File: src/rtl/id_ex_alu_decode.sv
// ID/EX boundary: decodes a MIPS instruction into ALU controls and registers them,
// with hazard-unit stall (hold) and flush (bubble) controls.
module id_ex_alu_decode (
  input  logic        clk,
  input  logic        reset,
  input  logic [31:0] InstrD,
  input  logic        ValidD,
  input  logic        StallE,
  input  logic        FlushE,
  output logic [3:0]  ALUControlE,
  output logic        ALUSrcE,
  output logic        ShamtSelE,
  output logic [4:0]  ShamtE,
  output logic [31:0] ImmE,
  output logic        RegWriteE,
  output logic        RegDstE,
  output logic        ValidE,
  output logic        IllegalE
);

  localparam logic [3:0] ALU_ADDU = 4'b0000, ALU_ADD  = 4'b0001,
                         ALU_SUBU = 4'b0010, ALU_SUB  = 4'b0011,
                         ALU_SLTU = 4'b0100, ALU_SLT  = 4'b0101,
                         ALU_SLL  = 4'b0110, ALU_SLLV = 4'b0111,
                         ALU_SRL  = 4'b1000, ALU_SRLV = 4'b1001,
                         ALU_SRA  = 4'b1010, ALU_SRAV = 4'b1011,
                         ALU_AND  = 4'b1100, ALU_OR   = 4'b1101,
                         ALU_XOR  = 4'b1110, ALU_NOR  = 4'b1111;

  logic [5:0]  op;
  logic [5:0]  funct;
  logic [31:0] imm_sext;
  logic [31:0] imm_zext;

  assign op       = InstrD[31:26];
  assign funct    = InstrD[5:0];
  assign imm_sext = {{16{InstrD[15]}}, InstrD[15:0]};
  assign imm_zext = {16'b0, InstrD[15:0]};

  logic [3:0]  alu_control_next;
  logic        alu_src_next;
  logic        shamt_sel_next;
  logic [4:0]  shamt_next;
  logic [31:0] imm_next;
  logic        reg_write_next;
  logic        reg_dst_next;
  logic        illegal_next;

  always_comb begin
    alu_control_next = ALU_ADDU;
    alu_src_next     = 1'b0;
    shamt_sel_next   = 1'b0;
    shamt_next       = 5'd0;
    imm_next         = 32'd0;
    reg_write_next   = 1'b0;
    reg_dst_next     = 1'b0;
    illegal_next     = 1'b0;

    case (op)
      6'h00: begin
        reg_dst_next   = 1'b1;
        reg_write_next = 1'b1;
        case (funct)
          6'h21: alu_control_next = ALU_ADDU;
          6'h20: alu_control_next = ALU_ADD;
          6'h23: alu_control_next = ALU_SUBU;
          6'h22: alu_control_next = ALU_SUB;
          6'h2B: alu_control_next = ALU_SLTU;
          6'h2A: alu_control_next = ALU_SLT;
          6'h04: alu_control_next = ALU_SLLV;
          6'h06: alu_control_next = ALU_SRLV;
          6'h07: alu_control_next = ALU_SRAV;
          6'h24: alu_control_next = ALU_AND;
          6'h25: alu_control_next = ALU_OR;
          6'h26: alu_control_next = ALU_XOR;
          6'h27: alu_control_next = ALU_NOR;
          6'h00, 6'h02, 6'h03: begin
            // Constant shifts feed the shamt field into the A operand.
            alu_control_next = (funct == 6'h00) ? ALU_SLL :
                               (funct == 6'h02) ? ALU_SRL : ALU_SRA;
            shamt_sel_next   = 1'b1;
            shamt_next       = InstrD[10:6];
          end
          default: begin
            illegal_next   = 1'b1;
            reg_dst_next   = 1'b0;
            reg_write_next = 1'b0;
          end
        endcase
      end
      6'h08: begin alu_control_next = ALU_ADD;  alu_src_next = 1'b1; imm_next = imm_sext; reg_write_next = 1'b1; end
      6'h09: begin alu_control_next = ALU_ADDU; alu_src_next = 1'b1; imm_next = imm_sext; reg_write_next = 1'b1; end
      6'h0A: begin alu_control_next = ALU_SLT;  alu_src_next = 1'b1; imm_next = imm_sext; reg_write_next = 1'b1; end
      6'h0B: begin alu_control_next = ALU_SLTU; alu_src_next = 1'b1; imm_next = imm_sext; reg_write_next = 1'b1; end
      6'h0C: begin alu_control_next = ALU_AND;  alu_src_next = 1'b1; imm_next = imm_zext; reg_write_next = 1'b1; end
      6'h0D: begin alu_control_next = ALU_OR;   alu_src_next = 1'b1; imm_next = imm_zext; reg_write_next = 1'b1; end
      6'h0E: begin alu_control_next = ALU_XOR;  alu_src_next = 1'b1; imm_next = imm_zext; reg_write_next = 1'b1; end
      6'h0F: begin
        // LUI is computed as imm << 16 on the ALU's shifter.
        alu_control_next = ALU_SLL;
        alu_src_next     = 1'b1;
        shamt_sel_next   = 1'b1;
        shamt_next       = 5'd16;
        imm_next         = imm_zext;
        reg_write_next   = 1'b1;
      end
      6'h23: begin alu_control_next = ALU_ADDU; alu_src_next = 1'b1; imm_next = imm_sext; reg_write_next = 1'b1; end
      6'h2B: begin alu_control_next = ALU_ADDU; alu_src_next = 1'b1; imm_next = imm_sext; end
      6'h04, 6'h05: begin
        // Branch compare uses rs - rt; the offset still travels in ImmE.
        alu_control_next = ALU_SUBU;
        imm_next         = imm_sext;
      end
      default: illegal_next = 1'b1;
    endcase
  end

  always_ff @(posedge clk) begin
    if (reset || FlushE || (!StallE && !ValidD)) begin
      ALUControlE <= ALU_ADDU;
      ALUSrcE     <= 1'b0;
      ShamtSelE   <= 1'b0;
      ShamtE      <= 5'd0;
      ImmE        <= 32'd0;
      RegWriteE   <= 1'b0;
      RegDstE     <= 1'b0;
      ValidE      <= 1'b0;
      IllegalE    <= 1'b0;
    end else if (!StallE) begin
      ALUControlE <= alu_control_next;
      ALUSrcE     <= alu_src_next;
      ShamtSelE   <= shamt_sel_next;
      ShamtE      <= shamt_next;
      ImmE        <= imm_next;
      RegWriteE   <= reg_write_next;
      RegDstE     <= reg_dst_next;
      ValidE      <= 1'b1;
      IllegalE    <= illegal_next;
    end
  end

endmodule

File: config.mk
export PLATFORM = asap7
export DESIGN_NAME = id_ex_alu_decode
export DESIGN_NICKNAME = d
export VERILOG_FILES = /design/src/rtl/id_ex_alu_decode.sv
export SDC_FILE = /design/constraint.sdc
export NUM_CORES = 1
export LEC_CHECK = 0
export ABC_AREA = 1
export BUFFER_PORTS_ARGS = -buffer_cell BUFx3_ASAP7_75t_R
export CAP_MARGIN = 20
export CORE_UTILIZATION = 55
export CORNER = WC
export DETAILED_ROUTE_END_ITERATION = 16
export PLACE_DENSITY_LB_ADDON = 0.25
export SYNTH_ARGS = -nofsm -noshare
export SYNTH_HDL_FRONTEND = slang
export SYNTH_SLANG_ARGS = --single-unit
File: constraint.sdc
# times in ps, capacitances in fF
create_clock -name clk -period 670 [get_ports clk]
set_clock_uncertainty 10 [all_clocks]
set_input_delay 134 -clock clk [delete_from_list [all_inputs] [get_ports clk]]
set_output_delay 134 -clock clk [all_outputs]
set_load 1 [all_outputs]
== Word-level counts from Yosys, hierarchy flattened ==
Cells that the tools add are included.

* Multiply operators: 0
* Reduce and logical (&&, ||, !) cells: 15
* Shift-type cells: 0
* Bitwise operators: 0
* Muxes and demuxes: 15
* Magnitude comparators: 0
* Add/subtract/negate cells: 0
* Eq/ne operators: 27
* Div/mod/pow operators: 0

{| class="wikitable"
|+ Operator list
! cell !! number
|-
| $eq A6 B6 Y1 const B || 12
|-
| $pmux W32 S2 || 1
|-
| $pmux W4 S13 || 1
|-
| $eq A6 B4 Y1 const B || 8
|-
| $pmux W4 S9 || 1
|-
| $eq A6 B3 Y1 const B || 5
|-
| $reduce_or A16 Y1 || 1
|-
| $eq A6 B2 Y1 const B || 2
|-
| $logic_not A6 Y1 || 2
|-
| $reduce_or A12 Y1 || 1
|-
| $pmux W5 S2 || 1
|-
| $reduce_or A10 Y1 || 1
|-
| $reduce_or A9 Y1 || 1
|-
| $reduce_or A8 Y1 || 1
|-
| $pmux W1 S2 || 3
|-
| $mux W1 || 5
|-
| $mux W5 || 1
|-
| $mux W4 || 1
|-
| $reduce_or A4 Y1 || 1
|-
| $reduce_or A3 Y1 || 1
|-
| $logic_not A1 Y1 || 2
|-
| $logic_or A1 B1 Y1 || 2
|-
| $mux W2 || 1
|-
| $reduce_or A2 Y1 || 1
|-
| $logic_and A1 B1 Y1 || 1
|}

* Input bits: 37
* Flip-flop bits (word level): 47
* Logic and storage cells: 66
* Bits in writable memories: 0
* Memories: 0
* Bits in latches: 0
* Memory bits (read-only): 0

== Longest topological paths before layout ==
Gate-level depths: netlist of run 1.

* Depth after elaboration: 5
* Mapped depth: 8
* Depth with buffers taken out: 8

== Worst setup path after synthesis of run 1 ==
No wires, ideal clock.

* Path type: input-to-reg
* Start: in InstrD[27]
* End: reg IllegalE
* Library setup time: 30.0 ps
* Stages on the path: 8
* Required time: 630.0 ps
* Buffers on the path: 1
* Arrival time: 345.6 ps
* Path slack: 284.4 ps
* Path through: BUFx6f NAND2x2 AOI21x1 NAND2x1 NAND3x2 INVx5 NAND2x1 AOI21x1

* Word-level cells in the longest chain between the ends: 3
* Elaborated cells on any way between the ends: 15
* Classes of those cells: eq/ne (12); mux (1); reduce/logical (2)

{| class="wikitable"
|+ RTL lines
! element !! RTL line !! RTL
|-
| from (decl) || 6 || <nowiki>input logic [31:0] InstrD,</nowiki>
|-
| $eq A6 B3 Y1, or another cell as far along || 59 || <nowiki>case (op)</nowiki>
|-
| $reduce_or A12 Y1 (no line) || - ||
|-
| $pmux W1 S2 (*) || 59 ||
|-
| to (signal assigned) || 138 || <nowiki>IllegalE <= illegal_next;</nowiki>
|-
| to (decl) || 18 || <nowiki>output logic IllegalE</nowiki>
|}

Every way passes the cells marked *; elsewhere a longest branch is shown, timed or not.
A chain may end at the register's enable or synchronous reset.

==> qor.json, run 1 <==
{
  "status": "finished clean",
  "comb_power_share_pct": 19.9,
  "total_instance_count_after_detailed_placement": 371,
  "overflow_left_after_global_routing": 0,
  "power.density_cell_area_nw_per_um2": 2680,
  "yosys.area.top_type": "DFFHQNx1_ASAP7_75t_R",
  "synth_top_cell_area_share_pct": 30.8,
  "proportion_of_power_drawn_by_the_clock_network_pct": 33.6,
  "area.growth.synth_to_final_pct": 21.8,
  "die_area_sq_um": 88.7,
  "insertion_delay_ps": 76,
  "final_nets": 361,
  "share_seq_of_total_power_pct": 46.5,
  "core_util_final_pct": 68.8,
  "p_total_mw": 0.0986,
  "hold_class": "primary input to flop",
  "cts_tree": "built",
  "grt_pass1_wl_um": 897,
  "detailedRoute.firstIterationViolations": 29,
  "report.final.hold_viol_count": 0,
  "synth_area_sq_um": 30.3,
  "max_slew.worst_pin.slew_ps": 192,
  "fillerInstances": 331,
  "yosysUniqueCellTypes": 25,
  "max_clock_freq_mhz": 2250,
  "slowest_delay_ps": 85,
  "internal-power_mw": 0.0716,
  "first_global_vias": 2132,
  "timing.final.crit_period_ps": 444,
  "final-seq-area_sq_um": 9.33,
  "floorplan.die.height_um": 9.42,
  "critPathRequiredTime_ps": 526,
  "cts_buffer_depth": 2,
  "cp_top_family": "buffers and inverters",
  "cts_sinks": 32,
  "cts-buffers-inserted": 5,
  "cts.repair_timing.setup_buffer_count": 0,
  "netlist_top_cells_area": "DFFHQNx1_ASAP7_75t_R, AOI21x1_ASAP7_75t_R, NAND2x1_ASAP7_75t_R, NOR2x1_ASAP7_75t_R, INVx1_ASAP7_75t_R",
  "total_switching_power_mw": 0.0265,
  "rsz_0062_raised_after_global_routing": "no",
  "finalSetupTns_ps": 0,
  "criticalPathCategory": "flop to output port",
  "relSlewSlack_pct": 39.9,
  "clock_input_transition_at_the_sequential_cells_of_the_worst_setup_and_hold_paths_ps": 48,
  "cell_area_after_layout_sq_um": 36.9,
  "timing.final.setup_violations": 0,
  "top_level_ports": 84,
  "worstPathCellList": "INVx1 -> BUFx3",
  "final_layout_size_suffix_gt1_share_pct": 35.4,
  "insertedDiodeCount": 0,
  "ctsResizeCount": 0,
  "startpoint_type_of_the_worst_setup_path": "flop",
  "maximum_number_of_pins_on_one_net_before_global_route_repair": 29,
  "report.final.slew_viol_count": 0,
  "detail-route-antenna-nets": 0,
  "floorplan.rows": 27,
  "via_per_inst": 5.69,
  "whs_ps": 73.1,
  "postSynthNetCount": 304,
  "vdd.ir_drop.worst_uv": 790,
  "syn_avg_cell_area_sq_um": 0.113,
  "yosys_register_bits": 32,
  "rrSetupSlack_ps": 422,
  "drc_violations_left": 0,
  "grt_util_all_layers_pct": 7.82,
  "dr.pass1.iters": 3,
  "fp.coreArea_sq_um": 53.5,
  "multi_input_area_sq_um": 16.2,
  "ys_warn_count": 1,
  "detailed_place_hpwl_um": 433,
  "synth_seq_area_share_pct": 30.8,
  "cp-end-kind": "output port",
  "detailed_place.area_sq_um": 36.0,
  "power.switching_fraction_pct": 26.9,
  "clock_tree.root_cell": "BUFx2_ASAP7_75t_R",
  "netlist_instances": 267,
  "critical_path_buf_inv_count": 2,
  "timing.final.ws_setup_ps": 226,
  "detail_route.wirelength_um": 537,
  "leakagePower_nw": 504,
  "route.vias.total": 2156,
  "fin_cells": 379,
  "place.port_buffers": 73,
  "post_cts_hold_buffer_count": 0,
  "routed_wire_length_per_instance_um": 1.42,
  "path_max_fanout": 17,
  "period_utilisation_layout_pct": 66.3,
  "worst-endpoint-arrival_ps": 300,
  "gp_routability_congestion": 0.509,
  "die_boundary_width_um": 9.42,
  "h_tree_level_count": 2,
  "drv_cap": 0,
  "cp_slowest_cell": "INVx1_ASAP7_75t_R",
  "initial_utilization_pct": 56.5,
  "place_ws_ps": 181
}
==> tightest hold or removal path, cell delays in order <==
cell	delay [ps]
BUFx3_ASAP7_75t_R	27
OAI21x1_ASAP7_75t_R	13
AOI21x1_ASAP7_75t_R	12
==> flip-flops by register name, indices dropped and copies added, names as in the netlist <==
name,flops
ShamtSelE,1
IllegalE,1
RegWriteE,1
ShamtE,5
ValidE,1
ImmE,17
ALUSrcE,1
RegDstE,1
ALUControlE,4
==> layout make-up <==
cell class / count / area share, %
sequential: 32 / 25.3
multi-input combinational: 161 / 44.1
inverter: 47 / 5.81
clock buffer: 8 / 2.41
tap: 54 / 4.27
timing repair buffer: 77 / 18.1
==> cells in the final DEF, fill, tap and decap left out <==
cell type / count
AOI21x1_ASAP7_75t_R: 28
BUFx3_ASAP7_75t_R: 73
NOR2x1_ASAP7_75t_R: 25
DFFHQNx1_ASAP7_75t_R: 32
INVx5_ASAP7_75t_R: 1
AND3x1_ASAP7_75t_R: 6
BUFx10_ASAP7_75t_R: 2
AOI221x1_ASAP7_75t_R: 1
BUFx2_ASAP7_75t_R: 9
AND2x2_ASAP7_75t_R: 17
NAND3x1_ASAP7_75t_R: 1
AND3x2_ASAP7_75t_R: 1
OR3x1_ASAP7_75t_R: 14
NAND2x1_ASAP7_75t_R: 31
INVx1_ASAP7_75t_R: 44
OR2x2_ASAP7_75t_R: 4
AOI211x1_ASAP7_75t_R: 2
BUFx4f_ASAP7_75t_R: 1
NAND3x2_ASAP7_75t_R: 2
OA21x2_ASAP7_75t_R: 2
OAI22x1_ASAP7_75t_R: 1
AO21x1_ASAP7_75t_R: 11
NAND2x2_ASAP7_75t_R: 1
INVx2_ASAP7_75t_R: 2
OAI21x1_ASAP7_75t_R: 14
==> kinds of logic (layout without fill, tap and decap cells) <==
group	count (synthesis)	count (layout)	share of synthesized area, %
and+or+nand+nor	102	102	31.3
buffers and inverters	74	132	15.5
AOI/OAI and AO/OA	59	59	22.4
DFF	32	32	30.8
==> final timing paths <==
kind | to | start | depth (start not counted)
max | ImmE[28] | ImmE[30] | 2
min | ImmE[0] | InstrD[0] | 3
max reg2reg | ImmE[30] | ImmE[30] | 3
min reg2reg | ALUSrcE | ALUSrcE | 1
==> power groups by stage <==
stage | clock (mW) | sequential, mW | combinational [mW]
global route | 0.0345 | 0.0459 | 0.0207
floorplan | 0 | 0.0477 | 0.0146
finish | 0.0331 | 0.0459 | 0.0197
CTS | 0.0335 | 0.0459 | 0.0198
detailed placement | 0 | 0.0478 | 0.0197
global placement | 0 | 0.0478 | 0.0196
==> metal layers <==
metal	GRT usage [%]	up-vias	wire [um]
M4	3.31	36	49
M6	0	0	0
M7	0	-	0
M1	-	926	-
M2	16.5	1076	215
M3	14.8	118	241
M5	3.55	0	30
==> synthesized netlist by cell type <==
cell,instances
AOI221x1_ASAP7_75t_R,1
NAND3x2_ASAP7_75t_R,2
AOI211x1_ASAP7_75t_R,2
INVx2_ASAP7_75t_R,2
OR3x1_ASAP7_75t_R,14
BUFx12f_ASAP7_75t_R,1
AO21x1_ASAP7_75t_R,11
AND2x2_ASAP7_75t_R,17
BUFx3_ASAP7_75t_R,1
OAI21x1_ASAP7_75t_R,14
NAND3x1_ASAP7_75t_R,1
AOI21x1_ASAP7_75t_R,28
BUFx6f_ASAP7_75t_R,5
OR2x2_ASAP7_75t_R,4
NOR2x1_ASAP7_75t_R,25
NAND2x2_ASAP7_75t_R,1
INVx1_ASAP7_75t_R,44
AND3x2_ASAP7_75t_R,1
INVx5_ASAP7_75t_R,1
OAI22x1_ASAP7_75t_R,1
BUFx2_ASAP7_75t_R,20
NAND2x1_ASAP7_75t_R,31
AND3x1_ASAP7_75t_R,6
OA21x2_ASAP7_75t_R,2
DFFHQNx1_ASAP7_75t_R,32
Power figures use the tool's default switching activity.
==> run 2, diff against run 1 <==
--- a/config.mk
+++ b/config.mk
@@ -5,10 +5,10 @@
 export SDC_FILE = /design/constraint.sdc
 export NUM_CORES = 1
 export LEC_CHECK = 0
-export ABC_AREA = 1
+export ABC_AREA = 0
 export BUFFER_PORTS_ARGS = -buffer_cell BUFx3_ASAP7_75t_R
 export CAP_MARGIN = 20
-export CORE_UTILIZATION = 55
+export CORE_UTILIZATION = 50
 export CORNER = WC
 export DETAILED_ROUTE_END_ITERATION = 16
 export PLACE_DENSITY_LB_ADDON = 0.25
==> constraint.sdc (replaced) <==
# times in ps, capacitances in fF
create_clock -name clk -period 420 [get_ports clk]
set_clock_uncertainty 10 [all_clocks]
set_input_delay 84 -clock clk [delete_from_list [all_inputs] [get_ports clk]]
set_output_delay 84 -clock clk [all_outputs]
set_load 1 [all_outputs]
==> run 2 against run 1 <==
Hold slack worse by 33 ps. Largest power group unchanged. Sequential power grew 58%. Register-to-register slack worse by 250 ps. Sequential share of layout area increased by 2.2 points. First-iteration DRC count grew to 3.1 times the previous value. Highest routed layer unchanged.
==> qor.json, run 2 <==
{
  "status": "finished clean",
  "timing.final.ws_setup_ps": 29.9,
  "clock_input_transition_at_the_sequential_cells_of_the_worst_setup_and_hold_paths_ps": 53,
  "detailedRoute.firstIterationViolations": 91,
  "final-seq-area_sq_um": 9.33,
  "comb_power_share_pct": 16.4,
  "slowest_delay_ps": 82,
  "relSlewSlack_pct": 49.2,
  "final_layout_size_suffix_gt1_share_pct": 52.0,
  "via_per_inst": 5.96,
  "yosysUniqueCellTypes": 28,
  "rrSetupSlack_ps": 170,
  "vdd.ir_drop.worst_uv": 2070,
  "layout_top_registers": "ImmE: 17 flops, ShamtE: 5 flops, ALUControlE: 4 flops",
  "yosys-top-cells-count": "INVx1_ASAP7_75t_R, BUFx2_ASAP7_75t_R, DFFHQNx1_ASAP7_75t_R",
  "timing.final.crit_period_ps": 390,
  "cp_top_family": "buffers and inverters",
  "yosys.area.top_type": "DFFHQNx1_ASAP7_75t_R",
  "top_level_ports": 84,
  "finalSetupTns_ps": 0,
  "hold_class": "primary input to flop",
  "floorplan.die.height_um": 9.36,
  "worst-endpoint-arrival_ps": 296,
  "netlist_top_cells_area": "DFFHQNx1_ASAP7_75t_R, BUFx2_ASAP7_75t_R, AND2x2_ASAP7_75t_R, AO21x1_ASAP7_75t_R, INVx1_ASAP7_75t_R",
  "yosys_register_bits": 32,
  "fillerInstances": 302,
  "timing.final.setup_violations": 0,
  "syn_avg_cell_area_sq_um": 0.110,
  "cts_tree": "built",
  "place_ws_ps": 6.14,
  "leakagePower_nw": 534,
  "whs_ps": 40.3,
  "insertion_delay_ps": 78,
  "rsz_0062_raised_after_global_routing": "no",
  "drv_cap": 0,
  "startpoint_type_of_the_worst_setup_path": "flop",
  "cts-buffers-inserted": 5,
  "multi_input_area_sq_um": 12.8,
  "power.density_cell_area_nw_per_um2": 4770,
  "proportion_of_power_drawn_by_the_clock_network_pct": 38.8,
  "internal-power_mw": 0.123,
  "detailed_place_hpwl_um": 393,
  "synth_top_cell_area_share_pct": 34.4,
  "ctsResizeCount": 0,
  "ys_warn_count": 1,
  "postSynthNetCount": 284,
  "area.growth.synth_to_final_pct": 25.3,
  "clock_tree.root_cell": "BUFx2_ASAP7_75t_R",
  "report.final.slew_viol_count": 0,
  "route.vias.total": 2099,
  "fp.coreArea_sq_um": 51.2,
  "cts.repair_timing.setup_buffer_count": 0,
  "share_seq_of_total_power_pct": 44.7,
  "cp_slowest_cell": "DFFHQNx1_ASAP7_75t_R",
  "ys_dominant_reg_cell": "DFFHQNx1_ASAP7_75t_R",
  "cts_sinks": 32,
  "synthMostInstantiatedCell": "INVx1_ASAP7_75t_R",
  "overflow_left_after_global_routing": 0,
  "report.final.hold_viol_count": 0,
  "critPathRequiredTime_ps": 326,
  "postSynth.asyncResetShare_pct": 0,
  "die_area_sq_um": 87.6,
  "detail-route-antenna-nets": 0,
  "path_max_fanout": 17,
  "grt_pass1_wl_um": 843,
  "detail_route.wirelength_um": 509,
  "max_clock_freq_mhz": 2560,
  "fin_cells": 352,
  "drc_violations_left": 0,
  "cts_buffer_depth": 2,
  "worst_r2r_startpoint": "ImmE[30]",
  "synth_seq_area_share_pct": 34.4,
  "max_slew.worst_pin.slew_ps": 163,
  "cp-end-kind": "output port",
  "total_instance_count_after_detailed_placement": 344,
  "power.switching_fraction_pct": 23.9,
  "worstPathCellList": "INVx1 -> BUFx3",
  "largest_register_ff_count": 17,
  "most_common_cell_after_layout_fill_and_taps_aside": "BUFx3_ASAP7_75t_R",
  "dr.pass1.iters": 4,
  "p_total_mw": 0.162,
  "place.port_buffers": 73,
  "netlist_instances": 247,
  "critical_path_buf_inv_count": 2,
  "die_boundary_width_um": 9.36,
  "gp_routability_congestion": 0.523,
  "synth_area_sq_um": 27.1,
  "final_nets": 336,
  "routed_wire_length_per_instance_um": 1.45,
  "h_tree_level_count": 2,
  "insertedDiodeCount": 0,
  "total_switching_power_mw": 0.0388,
  "first_global_vias": 2005,
  "period_utilisation_layout_pct": 92.9,
  "top_library_cells_by_usage_in_the_layout_fill_and_taps_aside": "BUFx3_ASAP7_75t_R, INVx1_ASAP7_75t_R, DFFHQNx1_ASAP7_75t_R, AND2x2_ASAP7_75t_R, AO21x1_ASAP7_75t_R",
  "floorplan.rows": 26,
  "post_cts_hold_buffer_count": 0,
  "initial_utilization_pct": 53.0,
  "grt_util_all_layers_pct": 7.36,
  "timing.critical_path.from": "ImmE[30]",
  "register_bank_with_the_most_flops": "ImmE",
  "maximum_number_of_pins_on_one_net_before_global_route_repair": 29,
  "criticalPathCategory": "flop to output port",
  "timing.hold.worst.start": "InstrD[7]"
}
## run 2: cell types whose count changed in the layout (fill, tap and decap cells not counted), sizes merged, moves of 10 or more
cell	delta
OR3	-11
AOI21	-26
AND2	+13
OA21	+15
AND3	+10
OAI21	-13
NOR2	-20
AO21	+12
NAND2	-27
## run 2: area by class of cell
type,count,share of cell area (%)
Sequential cell,32,27.5
Tap cell,52,4.46
Clock buffer,7,2.96
Inverter,44,5.71
Timing Repair Buffer,85,21.6
Multi-Input combinational cell,131,37.6
Clock inverter,1,0.215
## run 2: power by group through the flow
stage | clock network [mW] | logic [mW] | registers (mW)
finish | 0.0630 | 0.0267 | 0.0725
global route | 0.0659 | 0.0280 | 0.0726
CTS | 0.0631 | 0.0268 | 0.0725
detailed placement | 0 | 0.0267 | 0.0756
global placement | 0 | 0.0266 | 0.0756
floorplan | 0 | 0.0181 | 0.0756
## run 2: logic make-up after synthesis
kind of cell,synth area share (%)
buffers and inverters,18.5
AND/OR/NAND/NOR,23.9
AO/OA/AOI/OAI,22.0
flip-flops,34.4
XOR/XNOR,1.18
## run 2: worst paths after layout
path / end / cells after the start
min reg2reg: ShamtE[2] / 2
max: ImmE[20] / 2
min: ShamtE[1] / 3
max reg2reg: ImmE[30] / 2
## run 2: worst reg2reg max path, delay by kind of cell (launching register included)
family	cells	stage delay, ps
AO/OA/AOI/OAI	1	61
buffers and inverters	1	81
flip-flops	1	82
## run 2: metal layers
layer  up-vias  track usage, %  routed length [um]
M7           -               0                   0
M1         877               -                   -
M4          51            3.42                  50
M5           0            4.36                  40
M6           0               0                   0
M2        1043            15.0                 190
M3         128            13.5                 227
## run 2: metrics by stage
| step | utilization (%) | instance area [sq um] |
|---|---|---|
| after floorplan | - | 27.2 |
| after global placement | 64.3 | 32.9 |
| after detailed placement | 64.3 | 32.9 |
| after CTS | 66.4 | 34.0 |
| after global routing | 66.4 | 34.0 |
| final | 66.4 | 34.0 |
==> run 3, diff against run 2 <==
--- a/config.mk
+++ b/config.mk
@@ -8,8 +8,9 @@
 export ABC_AREA = 0
 export BUFFER_PORTS_ARGS = -buffer_cell BUFx3_ASAP7_75t_R
 export CAP_MARGIN = 20
-export CORE_UTILIZATION = 50
+export CORE_UTILIZATION = 51
 export CORNER = WC
+export CTS_BUF_LIST = BUFx4_ASAP7_75t_R BUFx8_ASAP7_75t_R
 export DETAILED_ROUTE_END_ITERATION = 16
 export PLACE_DENSITY_LB_ADDON = 0.25
 export SYNTH_ARGS = -nofsm -noshare
==> run 3 against run 2 <==
Sequential power rose by 0.6%. Global-route usage about the same. First-iteration DRC count shrank 70%. Die area shrank 1.5%. Critical path depth unchanged. Critical path type unchanged. Non-clock buffer count grew 1. Register-to-register slack gained 5 ps. Power shrank 10%. Highest routed layer unchanged.
==> qor.json, run 3 (synthesis results as in run 2) <==
{
  "status": "finished clean",
  "grt_pass1_wl_um": 840,
  "largest_register_ff_count": 17,
  "overflow_left_after_global_routing": 0,
  "vdd.ir_drop.worst_uv": 1500,
  "route.vias.total": 2131,
  "ctsResizeCount": 0,
  "area.growth.synth_to_final_pct": 24.4,
  "die_boundary_width_um": 9.29,
  "cts.repair_timing.setup_buffer_count": 0,
  "register_bank_with_the_most_flops": "ImmE",
  "max_slew.worst_pin.slew_ps": 162,
  "period_utilisation_layout_pct": 91.8,
  "timing.final.setup_violations": 0,
  "relSlewSlack_pct": 49.4,
  "max_clock_freq_mhz": 2590,
  "h_tree_level_count": 2,
  "criticalPathCategory": "flop to output port",
  "rsz_0062_raised_after_global_routing": "no",
  "detailed_place.area_sq_um": 33.0,
  "startpoint_type_of_the_worst_setup_path": "flop",
  "detailedRoute.firstIterationViolations": 27,
  "gp_routability_congestion": 0.502,
  "floorplan.rows": 26,
  "total_instance_count_after_detailed_placement": 345,
  "initial_utilization_pct": 53.4,
  "cts_buffer_depth": 2,
  "cp-end-kind": "output port",
  "leakagePower_nw": 528,
  "place_ws_ps": 5.54,
  "die_area_sq_um": 86.3,
  "detail_route.wirelength_um": 518,
  "detailed_place_hpwl_um": 395,
  "m4RoutedLength_um": 48,
  "cts_tree": "built",
  "timing.final.ws_setup_ps": 34.3,
  "hold_class": "primary input to flop",
  "top_level_ports": 84,
  "first_global_vias": 1905,
  "clock_input_transition_at_the_sequential_cells_of_the_worst_setup_and_hold_paths_ps": 32,
  "p_total_mw": 0.145,
  "fp.coreArea_sq_um": 50.8,
  "worst-endpoint-arrival_ps": 292,
  "most_common_cell_after_layout_fill_and_taps_aside": "BUFx3_ASAP7_75t_R",
  "dr_wl_m3_um": 224,
  "finalSetupTns_ps": 0,
  "maximum_number_of_pins_on_one_net_before_global_route_repair": 29,
  "report.final.hold_viol_count": 0,
  "path_max_fanout": 17,
  "internal-power_mw": 0.108,
  "proportion_of_power_drawn_by_the_clock_network_pct": 31.5,
  "clock_tree.root_cell": "BUFx4_ASAP7_75t_R",
  "cts_sinks": 32,
  "insertedDiodeCount": 0,
  "final_layout_size_suffix_gt1_share_pct": 52.2,
  "report.final.slew_viol_count": 0,
  "comb_power_share_pct": 18.4,
  "critPathRequiredTime_ps": 326,
  "power.density_cell_area_nw_per_um2": 4310,
  "top_library_cells_by_usage_in_the_layout_fill_and_taps_aside": "BUFx3_ASAP7_75t_R, INVx1_ASAP7_75t_R, DFFHQNx1_ASAP7_75t_R, AND2x2_ASAP7_75t_R, AO21x1_ASAP7_75t_R",
  "fin_cells": 353,
  "cts-buffers-inserted": 5,
  "grt_util_all_layers_pct": 7.36,
  "detail-route-antenna-nets": 0,
  "post_cts_hold_buffer_count": 0,
  "dr.pass1.iters": 2,
  "insertion_delay_ps": 77,
  "timing.final.crit_period_ps": 386,
  "drt-m2-wl_um": 207,
  "share_seq_of_total_power_pct": 50.1,
  "drc_violations_left": 0,
  "floorplan.die.height_um": 9.29,
  "cell_area_after_layout_sq_um": 33.7,
  "via_per_inst": 6.04,
  "total_switching_power_mw": 0.0371,
  "place.port_buffers": 73,
  "power.switching_fraction_pct": 25.5,
  "final_nets": 337,
  "drv_cap": 0,
  "layout_top_registers": "ImmE: 17 flops, ShamtE: 5 flops, ALUControlE: 4 flops",
  "routed_wire_length_per_instance_um": 1.47
}
[run 3: layer usage]
metal	global-route usage (%)	up-vias	part of all wire, %
M7	0	-	0
M6	0	0	0
M5	4.06	0	7.3
M4	3.14	53	9.3
M3	12.8	131	43
M2	16.3	1068	40
M1	-	879	-
[run 3: area by class of cell]
| cell class | instances | area (sq um) |
|---|---|---|
| multi-input combinational | 131 | 12.8 |
| sequential | 32 | 9.33 |
| fill | 315 | 17.1 |
| timing repair buffer | 86 | 7.41 |
| clock buffer | 6 | 0.612 |
| inverter | 44 | 1.94 |
| clock inverter | 2 | 0.131 |
| tap | 52 | 1.52 |
[run 3: power by group through the flow]
stage | Clock (mW) | Sequential, mW | Combinational (mW)
floorplan | 0 | 0.0756 | 0.0181
global placement | 0 | 0.0756 | 0.0266
detailed placement | 0 | 0.0756 | 0.0268
CTS | 0.0463 | 0.0729 | 0.0269
global route | 0.0483 | 0.0729 | 0.0281
finish | 0.0457 | 0.0729 | 0.0268
[run 3: path summary, 6_finish.rpt]
kind / from / to / slack, ps / cells after the start
max: ImmE[30] / ImmE[19] / 34 / 2
min: InstrD[7] / ShamtE[1] / 45 / 3
max reg2reg: ImmE[30] / ImmE[30] / 176 / 2
min reg2reg: ValidE / ValidE / 92 / 2
[run 3: per-stage QoR]
step / hold WS (ps) / utilization [%]
2_1_floorplan: 93.6 / -
3_3_place_gp: 91.1 / 64.9
3_5_place_dp: 91.7 / 64.9
4_1_cts: 44.0 / 66.4
5_1_grt: 43.1 / 66.4
6_report: 44.8 / 66.4
[run 3: critical path: stages, from the launching register on]
cell	delay, ps
DFFHQNx1_ASAP7_75t_R	76
INVx1_ASAP7_75t_R	82
BUFx3_ASAP7_75t_R	57
